[config.mk]
export PLATFORM = ihp-sg13g2
export DESIGN_NAME = led_clock_monitor
export DESIGN_NICKNAME = d
export VERILOG_FILES = /design/src/rtl/led_clock_monitor.sv
export SDC_FILE = /design/constraint.sdc
export NUM_CORES = 1
export LEC_CHECK = 0
export ABC_CLOCK_PERIOD_IN_PS = 2900
export BUFFER_PORTS_ARGS = -buffer_cell sg13g2_buf_4
export CAP_MARGIN = 20
export CORE_MARGIN = 22
export CORE_UTILIZATION = 55
export CTS_CLUSTER_SIZE = 6
export DETAILED_ROUTE_END_ITERATION = 10
export PLACE_DENSITY = 0.77
export SKIP_CTS_REPAIR_TIMING = 1
export SLEW_MARGIN = 15
export SYNTH_ARGS = -nofsm -noshare
export SYNTH_HDL_FRONTEND = slang
export SYNTH_SLANG_ARGS = --single-unit
[constraint.sdc]
create_clock -name sys_clk -period 2.9 [get_ports sys_clk]
set_clock_uncertainty 0.1 [all_clocks]
set_input_delay 0.29 -clock sys_clk [delete_from_list [all_inputs] [get_ports sys_clk]]
set_output_delay 0.29 -clock sys_clk [all_outputs]
set_load 0.02 [all_outputs]
[src/rtl/led_clock_monitor.sv]
// Slow-clock link monitor: synchronises an external slow clock, measures each high/low
// phase in sys_clk cycles, checks each completed period against expected lengths, flags loss.
module led_clock_monitor #(
    parameter int unsigned CNT_W    = 28,
    parameter int unsigned EXP_HIGH = 100_000_000,
    parameter int unsigned EXP_LOW  = 50_000_000,
    parameter int unsigned TOL      = 1000,
    parameter int unsigned TIMEOUT  = 200_000_000
) (
    input  logic             sys_clk,
    input  logic             rst_n,
    input  logic             clk_in,
    output logic [CNT_W-1:0] high_time,
    output logic [CNT_W-1:0] low_time,
    output logic             meas_valid,
    output logic             period_ok,
    output logic             clk_lost,
    output logic [7:0]       err_count
);

    typedef enum logic [1:0] {IDLE, MEAS_HIGH, MEAS_LOW, LOST} state_t;

    localparam logic [CNT_W:0]   EXP_H_W   = (CNT_W+1)'(EXP_HIGH);
    localparam logic [CNT_W:0]   EXP_L_W   = (CNT_W+1)'(EXP_LOW);
    localparam logic [CNT_W:0]   TOL_W     = (CNT_W+1)'(TOL);
    localparam logic [CNT_W-1:0] TIMEOUT_W = CNT_W'(TIMEOUT);

    state_t           state, state_nxt;
    logic             sync1, sync2, sync_prev;
    logic             rise, fall, edge_seen, timeout_hit;
    logic [CNT_W-1:0] cnt, shadow_high;
    logic             cap_shadow, report, lost_set, lost_clr, ok_now;

    function automatic logic in_tol(input logic [CNT_W-1:0] meas, input logic [CNT_W:0] expv);
        logic [CNT_W:0] m;
        logic [CNT_W:0] d;
        m = {1'b0, meas};
        d = (m >= expv) ? (m - expv) : (expv - m);
        return (d <= TOL_W);
    endfunction

    // Chain presets to 1 so a high input at reset release does not look like a rise.
    always_ff @(posedge sys_clk or negedge rst_n) begin
        if (!rst_n) begin
            sync1     <= 1'b1;
            sync2     <= 1'b1;
            sync_prev <= 1'b1;
        end else begin
            sync1     <= clk_in;
            sync2     <= sync1;
            sync_prev <= sync2;
        end
    end

    assign rise        = sync2 & ~sync_prev;
    assign fall        = ~sync2 & sync_prev;
    assign edge_seen   = rise | fall;
    assign timeout_hit = !edge_seen && (cnt == TIMEOUT_W);
    assign ok_now      = in_tol(shadow_high, EXP_H_W) && in_tol(cnt, EXP_L_W);

    always_ff @(posedge sys_clk or negedge rst_n) begin
        if (!rst_n) begin
            cnt <= '0;
        end else if (edge_seen) begin
            cnt <= CNT_W'(1);
        end else if (cnt != '1) begin
            cnt <= cnt + 1'b1;
        end
    end

    always_ff @(posedge sys_clk or negedge rst_n) begin
        if (!rst_n) state <= IDLE;
        else        state <= state_nxt;
    end

    always_comb begin
        state_nxt  = state;
        cap_shadow = 1'b0;
        report     = 1'b0;
        lost_set   = 1'b0;
        lost_clr   = 1'b0;
        unique case (state)
            IDLE: begin
                if (rise)             state_nxt = MEAS_HIGH;
                else if (timeout_hit) begin state_nxt = LOST; lost_set = 1'b1; end
            end
            MEAS_HIGH: begin
                if (fall) begin
                    cap_shadow = 1'b1;
                    state_nxt  = MEAS_LOW;
                end else if (timeout_hit) begin
                    state_nxt = LOST;
                    lost_set  = 1'b1;
                end
            end
            MEAS_LOW: begin
                if (rise) begin
                    report    = 1'b1;
                    state_nxt = MEAS_HIGH;
                end else if (timeout_hit) begin
                    state_nxt = LOST;
                    lost_set  = 1'b1;
                end
            end
            LOST: begin
                if (rise) begin
                    lost_clr  = 1'b1;
                    state_nxt = MEAS_HIGH;
                end
            end
            default: state_nxt = IDLE;
        endcase
    end

    always_ff @(posedge sys_clk or negedge rst_n) begin
        if (!rst_n) begin
            shadow_high <= '0;
            high_time   <= '0;
            low_time    <= '0;
            meas_valid  <= 1'b0;
            period_ok   <= 1'b0;
            clk_lost    <= 1'b0;
            err_count   <= '0;
        end else begin
            meas_valid <= report;
            if (cap_shadow) shadow_high <= cnt;
            if (report) begin
                high_time <= shadow_high;
                low_time  <= cnt;
                period_ok <= ok_now;
                if (!ok_now && err_count != 8'hFF) err_count <= err_count + 8'd1;
            end
            if (lost_set)      clk_lost <= 1'b1;
            else if (lost_clr) clk_lost <= 1'b0;
        end
    end

endmodule

==> results.md, run 1 <==
Outcome:
- The flow ran to the end, but the final reports show violations.
- The checks that failed: max-fanout violations.

Final layout:
- The net count reported at finish is 862.
- Across the whole layout, storage elements account for 6271 um2.
- The most common cell after layout, fill and taps aside is dfrbpq_1.
- 0 antenna diodes ended up in the layout.
- The share of cells above drive strength 1 is 14.24%.
- The layout overhead on the synthesized area is 19.26%.
- Summing all multi-input logic gate instances after layout gives 5612 um2.
- The number of fillers in the final layout is 1029.
- In the layout the commonest cells are dfrbpq_1, buf_4, buf_1, mux2_1, o21ai_1.

Worst setup path:
- The reg-to-reg critical path endpoint is err_count[6].
- The startpoint identified for the worst register-to-register timing path is shadow_high[9].
- For flop-to-flop paths, the worst setup slack is 0.36 ns.
- The cell with the largest stage delay on the worst path is nor4_2.
- The stage delay of the slowest cell on the critical path is 0.35 ns.
- The data arrival time of the critical path is 2.69 ns.
- The cell count of the worst reg-to-reg path is 9.
- The start-to-end type of the worst setup path is flip-flop to flip-flop.
- Walking the worst path, the cells encountered are nor4_2 > nand2_2 > a22oi_1 > mux2_1 > a221oi_1 > nand4_1 > or4_1 > o21ai_1 > mux2_1.
- The critical-path maximum fanout is 8.
- The kind of start point of the critical path is a flip-flop.
- The kind of end point of the critical path is a flip-flop.
- The data required time at the worst endpoint is 3.05 ns.
- In this design, the critical path's most frequently occurring cell is mux2_1.

Floorplanning:
- Pin placement for this block handled 70 I/O pins.
- For this configuration, the core starts out at a cell density of 56.60%.
- The die outline width is 195.5 um.
- The die is 195.5 um tall.
- The flow inserted 0 tap cells.
- The full die area is 38200 um2.
- The core region is 22290 um2.
- The floorplan has 39 rows.

Route:
- The Metal2 wire length is 13.02 mm.
- The routed design has 25.02 mm of wire.
- The number of DRC markers after the initial detailed-route iteration is 560.
- Detailed routing placed a total of 10.70 mm of wire on Metal3.
- The detail route stage leaves a number of antenna-violating nets equal to 0.
- The via count is 5909.
- In the routed design, unresolved DRC markers number 0.
- The detail-routed via count per cell is 6.895.
- The first-pass detailed-route iteration total is 5.
- The detail-routed net length per standard cell is 29.20 um.
- The detailed-routed wire length on Metal4 is 1.279 mm.

STA:
- The max-slew violation total from the final report came to 0.
- The worst slack on hold paths is 0.09911 ns.
- Setup violations remaining at the end of the flow were counted as 0.
- For the finished layout, the period the worst path requires is 2.536 ns.
- The worst path meets setup with 0.3637 ns of slack.
- The number of max-fanout violations in the final report was 1.
- The headroom to the max-slew limit is 76.08%.
- Setup repair after global routing left no endpoint under its margin.
- The maximum operating frequency is 0.3943 GHz.
- The transition time of the tightest slew-check pin is 0.5999 ns.
- The final total negative setup slack is 0 ns.
- After layout, the worst path uses 87.46% of the clock period.
- The number of hold violations in the final report is 0.

Logic synthesis:
- Synthesis produced a netlist whose cell count is 739.
- The post-synthesis average cell area is 17.07 um2.
- For this run, the number of Yosys warnings is 1.
- The number of different library cells used by synthesis comes to 32.
- For this run, the register share of the synthesized area comes to 49.71%.
- The cell area after technology mapping is 12620 um2.
- The total nets after synthesis is 742.
- Synthesis inferred 128 register bits.

Hold path:
- The worst hold path terminates at sync2.
- The type of the most critical hold path is flip-flop to flip-flop.
- The worst hold path depth is 0.
- The start point of the worst hold path is sync1.

Clocking:
- TritonCTS built the clock tree.
- The deepest clock path buffer count is 3.
- CTS saw 128 sinks.
- For the worst-skew pair, the clock arrives at the later sink with an insertion delay of 0.38 ns.
- In this run the number of H-tree levels came out at 5.
- The number of buffers inserted during clock tree synthesis is 49.
- CTS placed an instance of buf_8 at the clock tree root.
- The clock slew at the register clock pins of the worst setup and hold paths is 0.02 ns.

Global route:
- The initial antenna violation count was 0.
- The global router's overall resource usage is 8.831%.
- Entering global routing, the biggest net connects 17 pins.
- The number of global-route vias before repair is 5899.
- The sum of overflow across all layers after global routing is 0.
- The first-pass GRT wire length is 39.79 mm.

Job:
- The total of max-cap violations is 0.

Power:
- The worst-case IR drop observed on VDD is 0.004540 V.
- Power comes to 5185 uW.
- For this design the static power due to leakage is 0.5673 uW.
- The power per cell area is 344.6 nW/um2.

Placed design:
- The HPWL after detailed placement is 18.86 mm.
- The pre-CTS worst setup slack is 0.3908 ns.
- The count of buffers added on input and output ports is 69.
- The global placement routability congestion is 0.5139.
==> cells by family after synthesis <==
family,Yosys count,synth area share [%]
and+or+nand+nor,278,19.95
AOI/OAI and AO/OA,129,10.24
DFF,128,49.71
buffers and inverters,96,5.811
muxes,65,9.349
xor gates and xnor gates,43,4.948
==> how the worst max path moves through the flow <==
stage | start | end | slack (ns) | depth (start not counted)
after floorplan | shadow_high[10] | err_count[6] | 0.82 | 12
after global placement | shadow_high[9] | err_count[6] | 0.54 | 9
after detailed placement | shadow_high[11] | err_count[6] | 0.39 | 9
after CTS | shadow_high[9] | err_count[6] | 0.39 | 9
after global routing | shadow_high[11] | err_count[6] | 0.23 | 9
final | shadow_high[9] | err_count[6] | 0.36 | 9
==> metrics by stage <==
| stage | cell area (um2) | instances | util, % |
|---|---|---|---|
| floorplan | 12620 | 739 | - |
| global placement | 13520 | 807 | 60.68 |
| detailed placement | 13520 | 807 | 60.68 |
| CTS | 15030 | 856 | 67.42 |
| global route | 15050 | 857 | 67.50 |
| finish | 15050 | 857 | 67.50 |
==> cells in the mapped netlist <==
cell type  instances  area share, %
nand2_1           63            3.6
nand2b_1           8           0.58
buf_8              2           0.37
or3_1              9           0.91
nand2_2            2           0.17
nor2b_1           12           0.86
nor4_1            22            1.9
inv_1             27            1.2
a21o_1            10            1.0
a221oi_1          12            1.4
buf_1             53            3.0
xor2_1            12            1.4
buf_4              5           0.58
nor3_2             1           0.13
nor2_1            55            3.2
or2_1              7           0.50
xnor2_1           31            3.6
and3_1             7           0.70
buf_2              9           0.65
nand3b_1           3           0.30
and4_1             5           0.58
nand3_1           28            2.0
or4_1              4           0.46
dfrbpq_1         128             50
o21ai_1           64            4.6
nor4_2             1           0.17
nor3_1            27            1.9
a21oi_1           32            2.3
a22oi_1           11           0.95
and2_1             9           0.65
nand4_1           15            1.3
mux2_1            65            9.3
==> layout make-up <==
class	instances	share of cell area (%)
flip-flops and latches	128	41.68
clock buffers	49	9.998
multi-input cells	515	37.30
repair buffers	138	10.05
inverters	27	0.9768
==> power breakdown <==
group	total, uW	internal (uW)	switching, uW
Combinational	313	151	162
Clock	2280	1630	650
Sequential	2590	2530	61.6
Total	5190	4310	874
==> sequential cells by signal, indices dropped and copies added (netlist names) <==
register,cells
clk_lost,1
cnt,28
err_count,8
high_time,28
low_time,28
meas_valid,1
period_ok,1
shadow_high,28
state,2
sync1,1
sync2,1
sync_prev,1
==> worst max-delay path, delay by kind of cell (launching register included) <==
kind	cells	cell delay, ns
AND/OR/NAND/NOR	4	1.00
AO/OA/AOI/OAI	3	0.67
flip-flops	1	0.23
multiplexers	2	0.43
==> metal layers <==
| metal | share of wire, % | global-route usage (%) |
|---|---|---|
| Metal2 | 52 | 22.47 |
| Metal5 | 0.076 | 0 |
| Metal3 | 43 | 13.79 |
| Metal4 | 5.1 | 0.05791 |
No activity file was read; power rests on OpenSTA's default activity.
==> run 2, diff against run 1 <==
--- a/config.mk
+++ b/config.mk
@@ -13,6 +13,7 @@
 export CTS_CLUSTER_SIZE = 6
 export DETAILED_ROUTE_END_ITERATION = 10
 export PLACE_DENSITY = 0.77
+export SETUP_SLACK_MARGIN = 0.4
 export SKIP_CTS_REPAIR_TIMING = 1
 export SLEW_MARGIN = 15
 export SYNTH_ARGS = -nofsm -noshare
==> results.md, run 2 (synthesis gave the netlist of run 1 again) <==
Outcome:
- The run finished, with violations left.
- The final reports fail on max-fanout violations.

Floorplanning:
- The cell row count is 39.
- The area of the core is 22290 um2.
- The full die area is 38200 um2.
- The die height is 195.5 um.
- The count of inserted tapcells is 0.
- The starting density of the core is 56.60%.
- The die is 195.5 um wide.
- The total I/O pin count is 70.

Worst setup path:
- Along the worst path, the maximum fanout reaches 8.
- Counting stages on the worst path, the most repeated cell is or4_1.
- The data arrival time of the critical path is 2.62 ns.
- The kind of start point of the critical path is a flip-flop.
- The cell with the largest stage delay on the worst path is or4_1.
- The worst setup path is captured at a flip-flop.
- The stage delay of the slowest cell on the critical path is 0.31 ns.
- The critical path is of the flip-flop to flip-flop type.
- Traced cell by cell, the critical path runs through nand4_1 > or4_1 > o21ai_1 > nand2_2 > mux2_1 > or4_1 > or4_1 > o21ai_1 > mux2_1.
- At the worst endpoint, the required time is 3.05 ns.

Route:
- The detail route stage leaves a number of antenna-violating nets equal to 0.
- The detailed-routed wire length on Metal4 is 1.363 mm.
- The first-pass detailed-route iteration total is 4.
- The detail-routed via count per cell is 6.884.
- After detailed routing, the Metal3 layer carries 10.81 mm of wire.
- Across all layers, the routed design uses 5982 vias.
- The detail-routed net length per standard cell is 29.06 um.
- Summed over all layers, the routed wires come to 25.26 mm.
- The Metal2 wire length is 13.05 mm.
- For this run, design rule violations remaining after detail routing come to 0.
- After the first detailed-routing iteration, the DRC count stood at 425.

Placed design:
- The global placement routability congestion is 0.5139.
- After legalization and detailed placement, the total HPWL measured 18.86 mm.
- The count of buffers added on input and output ports is 69.
- After detailed placement, the total cell area comes to 13520 um2.

Final layout:
- The net count reported at finish is 874.
- Cells fill 68.08% of the core in the end.
- The layout overhead on the synthesized area is 20.29%.
- The most common cell after layout, fill and taps aside is dfrbpq_1.
- After routing the design area is 15180 um2.
- Leaving out fill and tap cells, the most frequent cells in the layout are dfrbpq_1, buf_1, buf_4, mux2_1, o21ai_1.
- The post-route netlist has 14.73% of its cells at a drive strength greater than 1.
- The number of fillers in the final layout is 1021.
- 0 antenna diodes ended up in the layout.

STA:
- Based on the critical path, the design can be clocked at up to 0.4054 GHz.
- The worst slack on hold paths is 0.09876 ns.
- The worst path needs 2.467 ns of the cycle, external delays included.
- The headroom to the max-slew limit is 76.48%.
- The final clock period utilization by the worst path is 85.06%.
- The transition time of the tightest slew-check pin is 0.5897 ns.
- The final total negative setup slack is 0 ns.
- The number of hold violations in the final report is 0.
- The max-slew violation total from the final report is 0.
- Setup repair after global routing could not meet its margin everywhere.
- The number of setup violations in the final report is 0.
- The number of max-fanout violations in the final report is 1.

Global route:
- The first global-routing pass estimated 39.79 mm of wire.
- The global router's overall resource usage is 8.831%.
- Entering global routing, the biggest net connects 17 pins.
- Global routing finished with a remaining overflow of 0.
- The initial antenna violation count is 0.
- The number of global-route vias before repair is 5899.

Clocking:
- In this run the deepest clock path goes through 3 buffers.
- The root buffer cell is buf_8.
- The H-tree depth is 5.
- The clock slew at the register clock pins of the worst setup and hold paths is 0.03 ns.
- The clock latency reported for the late side of the worst-skew pair is 0.37 ns.
- The clock net in this run drives a total of 128 sinks.
- The clock tree from TritonCTS is built.
- Clock tree synthesis inserted a total of 49 buffers.

Power:
- The net switching share of the total power is 16.81%.
- The internal power summed over all cells is 4313 uW.
- The proportion of power drawn by combinational gates is 6.1%.
- Power comes to 5185 uW.
- The power share of the sequential group is 50.0%.
- The static leakage is 0.5614 uW.
- The part of the total power dissipated in the clock network is 44.0%.
- The power per cell area is 341.6 nW/um2.
- In this run the power spent charging and discharging nets is 871.6 uW.
- Across the VDD grid, the largest voltage drop is 0.006074 V.

Hold path:
- The min-delay analysis places its worst path in the category flip-flop to flip-flop.

Job:
- The total of max-cap violations is 0.
[run 2: worst paths after layout]
check | from | end | slack, ns | cells after the start
max | shadow_high[13] | err_count[6] | 0.43 | 9
min | sync1 | sync2 | 0.1 | 0
max reg2reg | shadow_high[13] | err_count[6] | 0.43 | 9
min reg2reg | sync1 | sync2 | 0.1 | 0
max in group asynchronous | rst_n | high_time[0] | 1.87 | 4
min in group asynchronous | rst_n | cnt[13] | 0.17 | 2
[run 2: through the flow]
step | setup slack (ns) | instances
finish | 0.4334 | 869
global route | 0.3272 | 869
CTS | 0.3899 | 856
detailed placement | 0.3908 | 807
global placement | 0.5382 | 807
floorplan | 0.8183 | 739
[run 2: power by group through the flow]
stage          combinational [uW]  sequential (uW)  clock, uW
2_1_floorplan                 151             2620          0
3_3_place_gp                  305             2600          0
3_5_place_dp                  311             2610          0
4_1_cts                       314             2590       2300
5_1_grt                       337             2600       2380
6_report                      315             2590       2280
[run 2: area by class of cell]
class / instances / area, um2 / share of cell area, %
timing repair buffer: 150 / 1602 / 10.56
inverter: 27 / 147.0 / 0.9684
clock buffer: 49 / 1504 / 9.912
sequential: 128 / 6271 / 41.32
multi-input combinational: 515 / 5652 / 37.24
[run 2: layer usage]
| layer | up-vias | GRT usage [%] | share of wire, % |
|---|---|---|---|
| Metal5 | - | 0 | 0.12 |
| Metal4 | 4 | 0.05791 | 5.4 |
| Metal3 | 275 | 13.79 | 43 |
| Metal1 | 2958 | - | - |
| Metal2 | 2745 | 22.47 | 52 |
[run 2: worst max-delay path, delay by kind of cell (launching register included)]
family	cells	cell delay [ns]
AOI/OAI and AO/OA	2	0.41
and+or+nand+nor	5	1.19
DFF	1	0.25
muxes	2	0.37
==> run 3, diff against run 2 <==
--- a/config.mk
+++ b/config.mk
@@ -13,6 +13,7 @@
 export CTS_CLUSTER_SIZE = 6
 export DETAILED_ROUTE_END_ITERATION = 10
 export PLACE_DENSITY = 0.77
+export REMOVE_ABC_BUFFERS = 1
 export SETUP_SLACK_MARGIN = 0.4
 export SKIP_CTS_REPAIR_TIMING = 1
 export SLEW_MARGIN = 15
==> results.md, run 3 (synthesis gave the netlist of run 1 again) <==
Power:
- The largest vdd supply drop is 0.006545 V.
- The internal power summed over all cells is 4314 uW.
- The static leakage is 0.5675 uW.
- The total design power is 5182 uW.
- The net switching share of the total power is 16.74%.
- The share of total power dissipated in sequential elements is 50.0%.
- The share of total power dissipated in combinational logic is 6.1%.
- The switching power total is 867.3 uW.
- The power per cell area is 342.0 nW/um2.
- Of the total power, the clock network draws 43.9%.

Worst setup path:
- The critical path in this run is classified as flip-flop to flip-flop.
- The critical-path maximum fanout is 8.
- The kind of start point of the critical path is a flip-flop.
- STA classifies the critical path endpoint as a flip-flop.
- The data arrival time of the critical path is 2.52 ns.
- Together, buffers and inverters on the worst path number 2.
- For the worst setup path, the data required time is 3.03 ns.
- The cell with the largest stage delay on the worst path is dfrbpq_1.
- The library cell appearing most often on the critical path is or4_1.
- On the worst path, the slowest cell contributes a delay of 0.26 ns.
- Broken down by cell family, the worst path's largest delay share belongs to simple AND/OR/NAND/NOR gates.
- The critical path goes through nand4_1 > buf_1 > or4_1 > o21ai_1 > nand2_2 > mux2_1 > or4_1 > or4_1 > buf_4 > o21ai_1 > xnor2_1.

Route:
- Using the TritonRoute via totals, the vias-per-cell ratio works out to 6.920.
- In this run, the number of DRC markers left after iteration 0 of detailed routing was 478.
- The first-pass detailed-route iteration total is 4.
- After detailed routing, the number of remaining DRC violations is 0.
- The total wirelength of the detailed-routed design is 25.33 mm.
- The remaining antenna violation count after routing is 0.
- The via count is 5993.
- After detailed routing, the average wire length per cell comes to 29.25 um.

Final layout:
- The net count reported at finish is 871.
- The end-of-flow core utilization is 67.97%.
- Of the cells placed in the final design, the portion with a size suffix greater than 1 is 14.78%.
- The layout overhead on the synthesized area is 20.09%.
- The most common cell after layout, fill and taps aside is dfrbpq_1.
- In the layout the commonest cells are dfrbpq_1, buf_1, buf_4, mux2_1, o21ai_1.
- The repair_antennas step left the layout with diodes totalling 0.

Clocking:
- TritonCTS built the clock tree.
- The number of sinks on the clock net is 128.
- The clock slew at the register clock pins of the worst setup and hold paths is 0.02 ns.
- The H-tree depth is 5.
- In this run the clock root is driven by a buf_8.
- The deepest clock path buffer count is 3.
- For the worst-skew pair, the clock arrives at the later sink with an insertion delay of 0.37 ns.
- The number of buffers inserted during clock tree synthesis is 49.

Global route:
- After global routing, the most crowded layer is Metal2.
- The global-route track usage on Metal3 is 13.54%.
- The initial antenna violation count came to 0.
- The largest net degree at the start of global routing is 17.
- The number of global-route vias before repair is 5911.
- The sum of overflow across all layers after global routing is 0.
- The first-pass GRT wire length is 39.56 mm.
- Global routing consumed, over all layers together, 8.772% of the routing resources.
- In the global route stage, Metal4 resource usage came out at 0.3475%.
- The fraction of Metal2 tracks used by global routing is 22.24%.

STA:
- Setup repair after global routing left no endpoint under its margin.
- Hold timing on the final database bottoms out at a slack of 0.05575 ns.
- The maximum operating frequency is 0.4192 GHz.
- Setup violations remaining at the end of the flow were counted as 0.
- The final clock period utilization by the worst path is 82.26%.
- The number of hold violations in the final report came to 0.
- Measured against its own limit, the worst slew margin works out to 79.97%.
- In the final timing run, aggregate negative setup slack is 0 ns.
- At the pin with the least slew margin, the transition time is 0.5023 ns.
- The max-slew violation total from the final report is 0.
- The smallest clock period supported by the final layout is computed as 2.385 ns.
- The number of max-fanout violations in the final report is 1.

Floorplanning:
- The full die area is 38200 um2.
- The total I/O pin count is 70.
- The die is 195.5 um wide.
- The count of inserted tapcells is 0.
- The floorplan step set the die height to 195.5 um.
- Once the floorplan was initialized, standard cells occupied 56.60% of the core.
- The area of the core is 22290 um2.
- The cell row count is 39.

Placed design:
- The HPWL after detailed placement is 18.86 mm.
- The global placement routability congestion is 0.5252.
- During placement, the flow inserted port buffers numbering 69.

Hold path:
- The min-delay analysis places its worst path in the category input pin to asynchronous set/reset pin.

Job:
- The total of max-cap violations is 0.

Outcome:
- The final reports fail on max-fanout violations.
- The run finished, with violations left.
[run 3: worst paths after layout]
kind / start / endpoint / slack (ns) / depth (start not counted)
worst min-delay path: rst_n / low_time[25] / 0.06 / 1
worst max-delay path: shadow_high[13] / err_count[3] / 0.51 / 11
max in group asynchronous: rst_n / high_time[6] / 1.89 / 4
worst min register to register: sync1 / sync2 / 0.09 / 0
min in group sys_clk: sync1 / sync2 / 0.09 / 0
worst max register to register: shadow_high[13] / err_count[3] / 0.51 / 11
[run 3: per-layer routing]
metal	vias to the layer above	wire length [um]
Metal3	268	10860
Metal4	3	1586
Metal1	2934	-
Metal5	-	32
Metal2	2788	12850
[run 3: worst register-to-register path, stage delays in order (launching register included)]
cell and delay (ns):
dfrbpq_1 0.26, nand4_1 0.19, buf_1 0.12, or4_1 0.22, o21ai_1 0.20, nand2_2 0.17, mux2_1 0.18, or4_1 0.20
or4_1 0.25, buf_4 0.12, o21ai_1 0.11, xnor2_1 0.12
[run 3: final cells by class]
| class | instances | area (um2) |
|---|---|---|
| Sequential cell | 128 | 6271 |
| Multi-Input combinational cell | 515 | 5634 |
| Inverter | 27 | 147.0 |
| Timing Repair Buffer | 147 | 1595 |
| Fill cell | 1003 | 7140 |
| Clock buffer | 49 | 1504 |
[run 3: per-stage QoR]
stage               setup slack, ns  std cells  instance area (um2)
floorplan                   -0.3197        670                12030
global placement             0.5582        807                13530
detailed placement           0.5104        807                13530
CTS                          0.4770        856                15030
global route                 0.3844        866                15150
finish                       0.5146        866                15150
[run 3: power groups by stage]
stage	registers, uW	logic [uW]	clock network [uW]
6_report	2590	315	2270
5_1_grt	2600	338	2380
4_1_cts	2590	312	2290
3_5_place_dp	2610	309	0
3_3_place_gp	2600	306	0
2_1_floorplan	2620	154	0
